The PDK used here is ASAP7 with modified .lib files: the timing, capacitance and power values were changed, while the .lef, .gds and wire RC files are unchanged. All results below are for the modified .lib, and differ from what the original PDK gives.

[config.mk]
export PLATFORM = asap7
export DESIGN_NAME = bram_word_loader
export DESIGN_NICKNAME = d
export VERILOG_FILES = /design/src/rtl/bram_word_loader.sv
export SDC_FILE = /design/constraint.sdc
export NUM_CORES = 1
export LEC_CHECK = 0
export ABC_AREA = 1
export BUFFER_PORTS_ARGS = -buffer_cell BUFx2_ASAP7_75t_R
export CORE_ASPECT_RATIO = 0.7
export CORE_MARGIN = 2
export CORE_UTILIZATION = 37
export CORNER = TC
export CTS_CLUSTER_SIZE = 12
export DETAILED_ROUTE_END_ITERATION = 12
export SLEW_MARGIN = 20
export SYNTH_ARGS = -nofsm -noshare
export SYNTH_HDL_FRONTEND = slang
export SYNTH_SLANG_ARGS = --single-unit
export TC_NLDM_LIB_FILES = /design/modified/asap7sc7p5t_AO_RVT_TT_nldm_211120.lib /design/modified/asap7sc7p5t_INVBUF_RVT_TT_nldm_220122.lib /design/modified/asap7sc7p5t_OA_RVT_TT_nldm_211120.lib /design/modified/asap7sc7p5t_SIMPLE_RVT_TT_nldm_211120.lib /design/modified/asap7sc7p5t_SEQ_RVT_TT_nldm_220123.lib
[constraint.sdc]
# times in ps, capacitances in fF
create_clock -name clk -period 650 [get_ports clk]
set_clock_uncertainty 20 [all_clocks]
set_input_delay 32.5 -clock clk [delete_from_list [all_inputs] [get_ports clk]]
set_output_delay 32.5 -clock clk [all_outputs]
set_load 2 [all_outputs]
[src/rtl/bram_word_loader.sv]
// bram_word_loader
//   Fill stage for the result/operand BRAM. Packs LANES = DATA_WIDTH/IN_WIDTH
//   input beats (first beat in the lowest lane) into one BRAM word. Each packed
//   word is written through port A at base_addr, base_addr+1, ... (modulo the
//   address space). done pulses once after the final word has been written.
//
//   Optional build macro: LOADER_CHECKSUM_EN adds a running XOR of all words
//   written by the current load.
//
// Ports:
//   clk, rst          clock; asynchronous active-high reset
//   start             load request, sampled only in IDLE
//   abort             cancels an active load (partial word discarded, no done)
//   base_addr         first BRAM address, captured on start
//   num_words         number of words to write (0..2^ADDR_WIDTH), captured on start
//   s_data/s_valid    input beat stream
//   s_ready           high while loading; the loader never stalls mid-load
//   ram_en/ram_we     port A write strobe (one cycle per word)
//   ram_addr/ram_din  port A address / write data
//   busy              high while in LOAD
//   done              one-cycle completion pulse
//   checksum          (LOADER_CHECKSUM_EN only) XOR of written words
module bram_word_loader #(
    parameter int DATA_WIDTH = 96,
    parameter int IN_WIDTH   = 32,
    parameter int ADDR_WIDTH = 10
) (
    input  logic                  clk,
    input  logic                  rst,
    input  logic                  start,
    input  logic                  abort,
    input  logic [ADDR_WIDTH-1:0] base_addr,
    input  logic [ADDR_WIDTH:0]   num_words,
    input  logic [IN_WIDTH-1:0]   s_data,
    input  logic                  s_valid,
    output logic                  s_ready,
    output logic                  ram_en,
    output logic                  ram_we,
    output logic [ADDR_WIDTH-1:0] ram_addr,
    output logic [DATA_WIDTH-1:0] ram_din,
    output logic                  busy,
    output logic                  done
`ifdef LOADER_CHECKSUM_EN
    ,
    output logic [DATA_WIDTH-1:0] checksum
`endif
);

    localparam int unsigned LANES  = DATA_WIDTH / IN_WIDTH;
    localparam int unsigned LANE_W = (LANES > 1) ? $clog2(LANES) : 1;

    typedef enum logic [1:0] {
        IDLE,
        LOAD,
        FIN
    } state_t;

    state_t state, state_next;

    logic [LANE_W-1:0]     lane;
    logic [ADDR_WIDTH:0]   word_cnt;
    logic [ADDR_WIDTH:0]   num_cap;
    logic [ADDR_WIDTH-1:0] base_cap;
    logic [DATA_WIDTH-1:0] word_buf;
    logic [DATA_WIDTH-1:0] word_next;
    logic                  accept;
    logic                  last_lane;
    logic                  last_word;
    logic                  write_fire;

    // Handshake and word-boundary decode. abort has priority over a final lane.
    always_comb begin
        accept     = s_valid & s_ready;
        last_lane  = (lane == LANE_W'(LANES - 1));
        last_word  = (word_cnt == (num_cap - (ADDR_WIDTH + 1)'(1)));
        write_fire = accept & last_lane & ~abort;
    end

    // Word being assembled with the current beat merged into its lane.
    always_comb begin
        word_next = word_buf;
        for (int unsigned i = 0; i < LANES; i++) begin
            if (lane == LANE_W'(i)) begin
                word_next[i*IN_WIDTH +: IN_WIDTH] = s_data;
            end
        end
    end

    // State register
    always_ff @(posedge clk or posedge rst) begin
        if (rst) begin
            state <= IDLE;
        end else begin
            state <= state_next;
        end
    end

    // Next-state logic
    always_comb begin
        state_next = state;
        case (state)
            IDLE: begin
                if (start) begin
                    state_next = (num_words == '0) ? FIN : LOAD;
                end
            end
            LOAD: begin
                if (abort) begin
                    state_next = IDLE;
                end else if (write_fire && last_word) begin
                    state_next = FIN;
                end
            end
            FIN: begin
                state_next = IDLE;
            end
            default: begin
                state_next = IDLE;
            end
        endcase
    end

    // State-decoded outputs
    always_comb begin
        s_ready = (state == LOAD);
        busy    = (state == LOAD);
    end

    // Datapath and registered port A / done outputs
    always_ff @(posedge clk or posedge rst) begin
        if (rst) begin
            lane     <= '0;
            word_cnt <= '0;
            num_cap  <= '0;
            base_cap <= '0;
            word_buf <= '0;
            ram_en   <= 1'b0;
            ram_we   <= 1'b0;
            ram_addr <= '0;
            ram_din  <= '0;
            done     <= 1'b0;
`ifdef LOADER_CHECKSUM_EN
            checksum <= '0;
`endif
        end else begin
            ram_en <= 1'b0;
            ram_we <= 1'b0;
            done   <= (state == FIN);
            case (state)
                IDLE: begin
                    if (start) begin
                        base_cap <= base_addr;
                        num_cap  <= num_words;
                        lane     <= '0;
                        word_cnt <= '0;
                        word_buf <= '0;
`ifdef LOADER_CHECKSUM_EN
                        checksum <= '0;
`endif
                    end
                end
                LOAD: begin
                    if (abort) begin
                        lane <= '0;
                    end else if (accept) begin
                        if (last_lane) begin
                            lane     <= '0;
                            ram_en   <= 1'b1;
                            ram_we   <= 1'b1;
                            ram_addr <= base_cap + word_cnt[ADDR_WIDTH-1:0];
                            ram_din  <= word_next;
                            word_cnt <= word_cnt + (ADDR_WIDTH + 1)'(1);
`ifdef LOADER_CHECKSUM_EN
                            checksum <= checksum ^ word_next;
`endif
                        end else begin
                            lane     <= lane + LANE_W'(1);
                            word_buf <= word_next;
                        end
                    end
                end
                default: begin
                end
            endcase
        end
    end

endmodule
[asap7_excerpts/config.mk]
# From asap7/config.mk (excerpt)
# A value set with ?= is a default, which the design's own settings replace.
export DONT_USE_CELLS          = *x1p*_ASAP7* *xp*_ASAP7*
export DONT_USE_CELLS          += SDF* ICG*
export IO_PLACER_H             ?= M4
export IO_PLACER_V             ?= M5
export MIN_ROUTING_LAYER       ?= M2
export MIN_CLK_ROUTING_LAYER   ?= M4
export MAX_ROUTING_LAYER       ?= M7
[asap7_excerpts/tech.lef]
# From asap7/lef/asap7_tech_1x_201209.lef (excerpt)
LAYER M1
  TYPE ROUTING ;
  DIRECTION VERTICAL ;
  PITCH 0.036 ;
  WIDTH 0.018 ;
END M1
LAYER M2
  TYPE ROUTING ;
  DIRECTION HORIZONTAL ;
  WIDTH 0.018 ;
  PITCH 0.045 0.036 ;
END M2
LAYER M3
  TYPE ROUTING ;
  DIRECTION VERTICAL ;
  PITCH 0.036 ;
  WIDTH 0.018 ;
END M3
LAYER M4
  TYPE ROUTING ;
  DIRECTION HORIZONTAL ;
  PITCH 0.048 ;
  WIDTH 0.024 ;
END M4
LAYER M5
  TYPE ROUTING ;
  DIRECTION VERTICAL ;
  PITCH 0.048 ;
  WIDTH 0.024 ;
END M5
LAYER M6
  TYPE ROUTING ;
  DIRECTION HORIZONTAL ;
  PITCH 0.064 ;
  WIDTH 0.032 ;
END M6
LAYER M7
  TYPE ROUTING ;
  DIRECTION VERTICAL ;
  PITCH 0.064 ;
  WIDTH 0.032 ;
  TYPE ROUTING ;
  DIRECTION VERTICAL ;
END M7
# From asap7/lef/asap7sc7p5t_28_R_1x_220121a.lef (excerpt)
SITE asap7sc7p5t
  CLASS CORE ;
  SIZE 0.054 BY 0.270 ;
END asap7sc7p5t
[asap7_excerpts/setRC.tcl]
# From asap7/setRC.tcl (excerpt)
# Resistance in kohm and capacitance in fF, per um of wire. Final timing uses extracted values instead.
set_layer_rc -layer M2 -resistance 4.62311E-02 -capacitance 1.84542E-01
set_layer_rc -layer M3 -resistance 3.63251E-02 -capacitance 1.53955E-01
set_layer_rc -layer M4 -resistance 2.03083E-02 -capacitance 1.89434E-01
set_layer_rc -layer M5 -resistance 1.93005E-02 -capacitance 1.71593E-01
set_layer_rc -layer M6 -resistance 1.18619E-02 -capacitance 1.76146E-01
set_layer_rc -layer M7 -resistance 1.25311E-02 -capacitance 1.47030E-01
set_wire_rc -signal -resistance 3.23151E-02 -capacitance 1.73323E-01
set_wire_rc -clock -resistance 5.13971E-02 -capacitance 1.44549E-01
[asap7_excerpts/modified/cells.lib]
/* Modified .lib (not the original ASAP7 values) */
/* Excerpt of the modified library that the flow read. Cells: for some kinds of gate, the type with
   the most total area after synthesis. Some cells of the worst setup path after layout are
   included. Some of that path's arcs have their delay table, with only the index points near the
   path's slews and loads. Of an arc's conditions, only those that set its delay on the path are
   kept. The other tables are samples, cut to their first index points. All files have the units and
   conditions of the first. Other cells, attributes and tables are omitted. */
/* /design/modified/asap7sc7p5t_AO_RVT_TT_nldm_211120.lib (modified) */
library (asap7sc7p5t_AO_RVT_TT_nldm_211120) {
  delay_model : table_lookup;
  capacitive_load_unit (1,ff);
  leakage_power_unit : "1pW";
  time_unit : "1ps";
  voltage_unit : "1V";
  nom_voltage : 0.7;
  lu_table_template (delay_template_7x7_x1) {
    variable_1 : input_net_transition;
    variable_2 : total_output_net_capacitance;
  }
  power_lut_template (power_template_7x7_x1) {
    variable_1 : input_transition_time;
    variable_2 : total_output_net_capacitance;
  }
  cell (AO21x1_ASAP7_75t_R) {
    area : 0.08748;
    leakage_power () {
      value : 145.6;
    }
    pin (Y) {
      direction : output;
      function : "(A1 * A2) + (B)";
      timing () {
        related_pin : "B";
        timing_sense : positive_unate;
        timing_type : combinational;
        when : "(!A1 * A2)";
        cell_rise (delay_template_7x7_x1) {
          index_1 ("5, 10, 20, 40");
          index_2 ("0.72, 1.44");
          values ( \
            "13.7514, 16.8361", \
            "15.5146, 18.6053", \
            "18.483, 21.5831", \
            "22.6296, 25.7789" \
          );
        }
      }
      internal_power () {
        related_pin : "B";
        when : "(!A1 * !A2)";
        rise_power (power_template_7x7_x1) {
          index_1 ("5, 10");
          index_2 ("0.72, 1.44");
          values ( \
            "0.130383, 0.135613", \
            "0.125016, 0.129951" \
          );
        }
      }
    }
    pin (A1) {
      direction : input;
      capacitance : 0.606067;
    }
    pin (A2) {
      direction : input;
      capacitance : 0.621322;
    }
    pin (B) {
      direction : input;
      capacitance : 0.622103;
    }
  }
}
/* /design/modified/asap7sc7p5t_INVBUF_RVT_TT_nldm_220122.lib (modified) */
library (asap7sc7p5t_INVBUF_RVT_TT_nldm_211120) {
  lu_table_template (delay_template_7x7_x1) {
    variable_1 : input_net_transition;
    variable_2 : total_output_net_capacitance;
  }
  cell (BUFx2_ASAP7_75t_R) {
    area : 0.0729;
    leakage_power () {
      value : 152.797;
    }
    pin (Y) {
      direction : output;
      function : "A";
      timing () {
        related_pin : "A";
        timing_sense : positive_unate;
        timing_type : combinational;
        cell_rise (delay_template_7x7_x1) {
          index_1 ("5, 10");
          index_2 ("1.44, 2.88, 5.76");
          values ( \
            "11.9974, 14.3463, 18.579", \
            "13.2567, 15.5563, 19.8666" \
          );
        }
      }
    }
    pin (A) {
      direction : input;
      capacitance : 0.55565;
    }
  }
  cell (INVx1_ASAP7_75t_R) {
    area : 0.04374;
    leakage_power () {
      value : 49.1124;
    }
    pin (Y) {
      direction : output;
      function : "!A";
    }
    pin (A) {
      direction : input;
      capacitance : 0.570334;
    }
  }
  cell (INVx2_ASAP7_75t_R) {
    area : 0.05832;
    pin (Y) {
      direction : output;
      function : "!A";
      timing () {
        related_pin : "A";
        timing_sense : negative_unate;
        timing_type : combinational;
        cell_rise (delay_template_7x7_x1) {
          index_1 ("20, 40, 80, 160");
          index_2 ("46.08, 92.16");
          values ( \
            "60.1752, 114.688", \
            "64.548, 119.287", \
            "73.7196, 128.328", \
            "92.2464, 146.269" \
          );
        }
      }
    }
    pin (A) {
      direction : input;
      capacitance : 1.09739;
    }
  }
}
/* /design/modified/asap7sc7p5t_OA_RVT_TT_nldm_211120.lib (modified) */
library (asap7sc7p5t_OA_RVT_TT_nldm_211120) {
  lu_table_template (delay_template_7x7_x1) {
    variable_1 : input_net_transition;
    variable_2 : total_output_net_capacitance;
  }
  cell (OA21x2_ASAP7_75t_R) {
    area : 0.10206;
    leakage_power () {
      value : 167.153;
    }
    pin (Y) {
      direction : output;
      function : "(A1 * B) + (A2 * B)";
      timing () {
        related_pin : "A1";
        timing_sense : positive_unate;
        timing_type : combinational;
        cell_rise (delay_template_7x7_x1) {
          index_1 ("5, 10, 20");
          index_2 ("1.44, 2.88");
          values ( \
            "15.5658, 18.2874", \
            "16.6882, 19.4079", \
            "19.1311, 21.8095" \
          );
        }
      }
    }
    pin (A1) {
      direction : input;
      capacitance : 0.493669;
    }
    pin (A2) {
      direction : input;
      capacitance : 0.520553;
    }
    pin (B) {
      direction : input;
      capacitance : 0.509662;
    }
  }
}
/* /design/modified/asap7sc7p5t_SIMPLE_RVT_TT_nldm_211120.lib (modified) */
library (asap7sc7p5t_SIMPLE_RVT_TT_nldm_211120) {
  lu_table_template (delay_template_7x7_x1) {
    variable_1 : input_net_transition;
    variable_2 : total_output_net_capacitance;
  }
  power_lut_template (power_template_7x7_x1) {
    variable_1 : input_transition_time;
    variable_2 : total_output_net_capacitance;
  }
  cell (AND3x1_ASAP7_75t_R) {
    area : 0.08748;
    leakage_power () {
      value : 119.904;
    }
    pin (Y) {
      direction : output;
      function : "(A * B * C)";
      timing () {
        related_pin : "A";
        timing_sense : positive_unate;
        timing_type : combinational;
        cell_rise (delay_template_7x7_x1) {
          index_1 ("80, 160, 320");
          index_2 ("0.72, 1.44, 2.88");
          values ( \
            "24.3925, 26.8879, 31.1732", \
            "30.4383, 33.023, 37.3626", \
            "38.7137, 41.5565, 46.1232" \
          );
        }
      }
    }
    pin (A) {
      direction : input;
      capacitance : 0.572062;
    }
    pin (B) {
      direction : input;
      capacitance : 0.536425;
    }
    pin (C) {
      direction : input;
      capacitance : 0.535721;
    }
  }
  cell (FAx1_ASAP7_75t_R) {
    area : 0.20412;
    leakage_power () {
      value : 284.333;
    }
    pin (CON) {
      direction : output;
      function : "(!A * !B) + (!A * !CI) + (!B * !CI)";
      timing () {
        related_pin : "A";
        timing_sense : negative_unate;
        timing_type : combinational;
        cell_rise (delay_template_7x7_x1) {
          index_1 ("5, 10, 20");
          index_2 ("0.72, 1.44, 2.88");
          values ( \
            "16.1263, 20.8569, 30.2664", \
            "17.4696, 22.2453, 31.6433", \
            "19.8732, 24.6429, 34.0783" \
          );
        }
      }
    }
    pin (SN) {
      direction : output;
      function : "(A * B * !CI) + (A * !B * CI) + (!A * B * CI) + (!A * !B * !CI)";
    }
    pin (A) {
      direction : input;
      capacitance : 2.37505;
    }
    pin (B) {
      direction : input;
      capacitance : 2.59572;
    }
    pin (CI) {
      direction : input;
      capacitance : 1.9428;
    }
  }
  cell (NAND2x1_ASAP7_75t_R) {
    area : 0.08748;
    leakage_power () {
      value : 89.4108;
    }
    pin (Y) {
      direction : output;
      function : "(!A) + (!B)";
      timing () {
        related_pin : "A";
        timing_sense : negative_unate;
        timing_type : combinational;
        cell_rise (delay_template_7x7_x1) {
          index_1 ("80, 160");
          index_2 ("1.44, 2.88, 5.76, 11.52");
          values ( \
            "20.2115, 25.4922, 33.8412, 47.3436", \
            "27.9286, 35.13, 46.6832, 64.2773" \
          );
        }
      }
      internal_power () {
        related_pin : "B";
        rise_power (power_template_7x7_x1) {
          index_1 ("5, 10");
          index_2 ("0.72, 1.44");
          values ( \
            "0.234613, 0.243946", \
            "0.225383, 0.232695" \
          );
        }
      }
    }
    pin (A) {
      direction : input;
      capacitance : 1.0892;
    }
    pin (B) {
      direction : input;
      capacitance : 1.08936;
    }
  }
  cell (NOR2x1_ASAP7_75t_R) {
    area : 0.08748;
    leakage_power () {
      value : 91.9103;
    }
    pin (Y) {
      direction : output;
      function : "(!A * !B)";
      timing () {
        related_pin : "A";
        timing_sense : negative_unate;
        timing_type : combinational;
        cell_rise (delay_template_7x7_x1) {
          index_1 ("5, 10");
          index_2 ("0.72, 1.44");
          values ( \
            "7.21701, 9.39869", \
            "8.38622, 10.5851" \
          );
        }
      }
    }
    pin (A) {
      direction : input;
      capacitance : 1.04141;
    }
    pin (B) {
      direction : input;
      capacitance : 1.05787;
    }
  }
  cell (OR3x1_ASAP7_75t_R) {
    area : 0.08748;
    leakage_power () {
      value : 123.483;
    }
    pin (Y) {
      direction : output;
      function : "(A) + (B) + (C)";
      timing () {
        related_pin : "A";
        timing_sense : positive_unate;
        timing_type : combinational;
        cell_rise (delay_template_7x7_x1) {
          index_1 ("5, 10");
          index_2 ("0.72, 1.44, 2.88");
          values ( \
            "9.97853, 12.2737, 16.6355", \
            "11.2353, 13.5262, 17.8948" \
          );
        }
      }
    }
    pin (A) {
      direction : input;
      capacitance : 0.514613;
    }
    pin (B) {
      direction : input;
      capacitance : 0.481164;
    }
    pin (C) {
      direction : input;
      capacitance : 0.481413;
    }
  }
  cell (TIEHIx1_ASAP7_75t_R) {
    area : 0.04374;
    leakage_power () {
      value : 0.605015;
    }
    pin (H) {
      direction : output;
      function : "1";
    }
  }
  cell (XOR2x2_ASAP7_75t_R) {
    area : 0.16038;
    leakage_power () {
      value : 337.406;
    }
    pin (Y) {
      direction : output;
      function : "(A * !B) + (!A * B)";
      timing () {
        related_pin : "A";
        timing_sense : positive_unate;
        timing_type : combinational;
        when : "!B";
        cell_rise (delay_template_7x7_x1) {
          index_1 ("5, 10, 20");
          index_2 ("1.44, 2.88, 5.76");
          values ( \
            "22.6214, 26.4579, 33.033", \
            "23.806, 27.6399, 34.2149", \
            "26.0026, 29.8185, 36.3706" \
          );
        }
      }
    }
    pin (A) {
      direction : input;
      capacitance : 0.837962;
    }
    pin (B) {
      direction : input;
      capacitance : 0.884548;
    }
  }
}
/* /design/modified/asap7sc7p5t_SEQ_RVT_TT_nldm_220123.lib (modified) */
library (asap7sc7p5t_SEQ_RVT_TT_nldm_220123) {
  lu_table_template (delay_template_7x7) {
    variable_1 : input_net_transition;
    variable_2 : total_output_net_capacitance;
  }
  power_lut_template (passive_power_template_7x1) {
    variable_1 : input_transition_time;
  }
  cell (DFFASRHQNx1_ASAP7_75t_R) {
    area : 0.37908;
    leakage_power () {
      value : 409.748;
    }
    pin (QN) {
      direction : output;
      function : "IQN";
      timing () {
        related_pin : "CLK";
        timing_sense : non_unate;
        timing_type : rising_edge;
        cell_rise (delay_template_7x7) {
          index_1 ("5, 10");
          index_2 ("1.44, 2.88, 5.76");
          values ( \
            "49.6959, 57.2014, 69.6157", \
            "51.2121, 58.7228, 71.1378" \
          );
        }
      }
    }
    pin (CLK) {
      direction : input;
      capacitance : 0.407351;
      internal_power () {
        when : "(!D * !RESETN * !SETN * !QN)";
        rise_power (passive_power_template_7x1) {
          index_1 ("5, 10, 20");
          values ( \
            "0.19759, 0.19544, 0.191829" \
          );
        }
      }
    }
    pin (D) {
      direction : input;
      capacitance : 0.494278;
    }
    pin (RESETN) {
      direction : input;
      capacitance : 0.651015;
    }
    pin (SETN) {
      direction : input;
      capacitance : 0.949916;
    }
    ff (IQN,IQNN) {
      clear : "!SETN";
      clocked_on : "CLK";
      next_state : "!D";
      preset : "!RESETN";
    }
  }
}
(results with the modified .lib)
# The excerpt's cells in the synthesized netlist
[synth_cells_by_type]
columns = ["cell_type", "n", "area_um2"]
rows = [
  ["DFFASRHQNx1", 240, 90.979],
  ["NAND2x1", 186, 16.271],
  ["AO21x1", 178, 15.571],
  ["INVx1", 266, 11.635],
  ["OA21x2", 111, 11.329],
  ["AND3x1", 122, 10.673],
  ["BUFx2", 66, 4.811],
  ["XOR2x2", 11, 1.764],
  ["NOR2x1", 17, 1.487],
  ["FAx1", 2, 0.408],
  ["OR3x1", 4, 0.350],
  ["INVx2", 4, 0.233],
  ["TIEHIx1", 1, 0.044],
  ["other types (13)", 211, 21.739],
  ["all cells", 1419, 187.295],
]

# Worst setup path after layout, arc by arc
# Loads are pin plus wire capacitance. Wire resistance can move a delay away from a plain table lookup.
[layout_launch]
path_type = "register to register"
launch_clk_at_ps = 61.8
[layout_arcs]
columns = ["cell_type", "pins", "edge_in_out", "input_wire_delay_ps", "input_slew_ps", "fanout", "load_fF", "cell_delay_ps", "out_arrival_ps"]
rows = [
  ["DFFASRHQNx1", "CLK to QN", "rise to rise", 0.0, 7.8, 4, 4.57, 65.2, 127.0],
  ["NAND2x1", "B to Y", "rise to fall", 0.2, 48.9, 2, 1.75, 11.2, 138.4],
  ["INVx1", "A to Y", "fall to rise", 0.1, 13.5, 16, 13.18, 34.0, 172.5],
  ["NAND2x1", "B to Y", "rise to fall", 4.1, 76.3, 40, 34.49, 64.1, 240.7],
  ["NAND2x1", "A to Y", "fall to rise", 22.9, 155.2, 2, 3.35, 36.3, 299.9],
  ["NAND2x2", "A to Y", "rise to fall", 0.3, 40.0, 33, 28.27, 20.9, 321.0],
  ["INVx2", "A to Y", "fall to rise", 6.6, 65.0, 96, 77.09, 94.3, 421.9],
  ["AND3x1", "A to Y", "rise to rise", 29.1, 240.9, 1, 0.68, 34.5, 485.5],
  ["AO21x1", "B to Y", "rise to rise", 0.0, 11.1, 1, 0.69, 15.7, 501.2],
]
[layout_path_end]
t_arrival_ps = 501.3
required_ps = 671.9
setup_slack_ps = 170.6

(results with the modified .lib)
==> results.sh <==
export IMPL_vias=13600
export IMPL_end_kind="register"
export IMPL_total_power_uw=1810
export IMPL_m4_usage_pct=2.11
export IMPL_rsz0062_at_grt="no"
export IMPL_first_iter_violations=317
export IMPL_crit_fanout=96
export IMPL_syn_inst=1419
export IMPL_leakage_uw=0.208
export IMPL_fmax_mhz=2090
export IMPL_worst_pin_slew_ps=253
export IMPL_layout_nets=1962
export IMPL_multi_input_area_sq_um=77.8
export IMPL_cts_num_sinks=240
export IMPL_cp_cell_sequence="NAND2x1 > INVx1 > NAND2x1 > NAND2x1 > NAND2x2 > INVx2 > AND3x1 > AO21x1"
export IMPL_grt_pass1_wl_um=6810
export IMPL_grtUsageTotal_pct=7.29
export IMPL_dp_hpwl_um=2860
export IMPL_first_pass_iters=4
export IMPL_num_antenna_cells=0
export IMPL_clkLatencyLatePin_ps=63
export IMPL_cp_slowest_cell="INVx2"
export IMPL_start_util_pct=37.5
export IMPL_numCtsBuffers=23
export IMPL_avgSynthCellArea_sq_um=0.132
export IMPL_cellPowerDensity_mw_per_mm2=7990
export IMPL_worst_r2r_setup_slack_ps=171
export IMPL_place_congestion=0.542
export IMPL_m2_usage_pct=18.2
export IMPL_die_w_um=30.9
export IMPL_ant_nets=0
export IMPL_cts_tree="done"
export IMPL_tns_ps=0
export IMPL_nFillCells=2660
export IMPL_hold_viol_final=0
export IMPL_syn_cell_area_sq_um=187
export IMPL_utilization_pct=45.4
export IMPL_num_io_pins=169
export IMPL_synth_cell_types=26
export IMPL_synth_area_top_cells="DFFASRHQNx1 (49%), NAND2x1 (8.7%), AO21x1 (8.3%), INVx1 (6.2%), OA21x2 (6.0%)"
export IMPL_finalSetupViolations=0
export IMPL_finalCritPeriodShare_pct=73.8
export IMPL_portBuffers=168
export IMPL_syn_to_final_growth_pct=21.2
export IMPL_grt_pass1_vias=12400
export IMPL_overflow=0
export IMPL_route_detailed_drc=0
export IMPL_finalMaxSlewViolations=0
export IMPL_yosysTopAreaCell="DFFASRHQNx1"
export IMPL_synth_seq_cells=240
export IMPL_cts_resized=0
export IMPL_via_per_inst=6.58
export IMPL_ir_drop_uv=3160
export IMPL_root_buffer="BUFx8"
export IMPL_cts_buffer_depth=3
export IMPL_relSlewSlack_pct=20.9
export IMPL_cp_required_ps=672
export IMPL_coreArea_sq_um=500
export IMPL_grt_max_degree=219
export IMPL_drive_gt1_share_pct=32.2
export IMPL_placedCellCount=1922
export IMPL_maxCapViolations=0
export IMPL_m3_usage_pct=13.9
export IMPL_yosys_warnings=1
export IMPL_drt_total_wl_um=4390
export IMPL_cp_start_kind="register"
export IMPL_clkTransAtPathRegs_ps=10
export IMPL_post_drt_wl_per_cell_um=2.12
export IMPL_num_rows=69
export IMPL_busiest_layer="M2"
export IMPL_htreeDepth=1
export IMPL_fin_cells=2074
export IMPL_seq_area_sq_um=91.0
export IMPL_final_cell_mix="BUFx2 (292), INVx1 (263), DFFASRHQNx1 (240), TIEHIx1 (240), NAND2x1 (186)"
export IMPL_mostFrequentLayoutCell="BUFx2"
export IMPL_cp_arrival_ps=501
export IMPL_status="finished clean"
export IMPL_path_class="register to register"
export IMPL_yosysSeqAreaShare_pct=48.6
export IMPL_synth_top_area_share_pct=48.6
export IMPL_fp_dieArea_sq_um=705
export IMPL_hold_path_class="primary input to register"
export IMPL_die_h_um=22.8
export IMPL_post_route_min_period_ps=479
export IMPL_slowest_delay_ps=94
export IMPL_cpMostUsedCell="NAND2x1"
==> flip-flops by register name, indices dropped and copies added (netlist names), 2 cells and up <==
register	cells
ram_din	96
word_buf	96
num_cap	11
word_cnt	11
base_cap	10
ram_addr	10
lane	2
state	2
==> path summary, 6_finish.rpt <==
path	startpoint	end	cells after the start
setup reg to reg	state[0]	word_buf[76]	8
hold reg to reg	ram_addr[8]	ram_addr[8]	1
setup / recovery	state[0]	word_buf[76]	8
max in group asynchronous	rst	word_buf[24]	8
min in group asynchronous	rst	word_buf[87]	7
hold / removal	s_data[8]	word_buf[40]	5
==> final cells by class <==
type / count / area share, %
Sequential cell: 240 / 40.1
Multi-Input combinational cell: 825 / 34.3
Timing Repair Buffer: 302 / 10.4
Inverter: 270 / 5.26
Tie cell: 240 / 4.62
Clock buffer: 23 / 3.06
Tap cell: 173 / 2.22
Clock inverter: 1 / 0.141
==> Yosys cell counts <==
cell type    count
NAND2x1        186
AND3x1         122
BUFx6f           5
XNOR2x2          7
OR3x1            4
INVx1          266
AO21x2          40
BUFx2           66
OR4x1            3
AOI21x1          1
BUFx3           12
NOR2x1          17
AND2x2         104
XOR2x2          11
NAND3x1         12
NOR2x2           4
AO21x1         178
MAJx2            1
DFFASRHQNx1    240
INVx2            4
NAND2x2          1
TIEHIx1          1
OA21x2         111
FAx1             2
OR5x1            1
OAI21x1         20
==> metal layers <==
| layer | up-vias | routed length (um) |
|---|---|---|
| M1 | 5120 | - |
| M2 | 7636 | 1850 |
| M3 | 726 | 2000 |
| M4 | 155 | 400 |
| M5 | 0 | 145 |
| M6 | 0 | 0 |
| M7 | - | 0 |
==> cells by family after synthesis <==
family / synth area share (%)
buffers and inverters: 9.86
flip-flops: 48.6
other: 0.0234
AND/OR/NAND/NOR: 21.9
XOR/XNOR: 1.54
adder cells (fa/ha/maj): 0.288
AO/OA/AOI/OAI: 17.8
==> stage by stage <==
step	hold WS (ps)	area (sq um)	worst slack [ps]
after floorplan	18.8	198	254
after detailed placement	14.6	209	203
after CTS	0.0288	225	199
after global routing	0.378	227	167
final	3.85	227	171
after global placement	14.9	209	210
==> what timing repair did <==
item / in CTS / in global routing
setup endpoints to repair: 0 / 0
hold buffers: 123 / 1
endpoints found under the hold margin: 243 / 5
setup buffers: 0 / 0
==> worst max-delay path: cells and delay by family (launching register included) <==
kind	cells	cell delay (ps)
DFF	1	65
and+or+nand+nor	5	167
buffers and inverters	2	128
AOI/OAI and AO/OA	1	16
==> where the power goes <==
| part | switching, uW | leakage, uW | internal, uW |
|---|---|---|---|
| clock | 158 | 0.0125 | 319 |
| combinational | 466 | 0.145 | 419 |
| sequential | 79.5 | 0.0508 | 372 |
| total | 704 | 0.208 | 1110 |
Note: power is estimated with default switching activity, not from simulation.
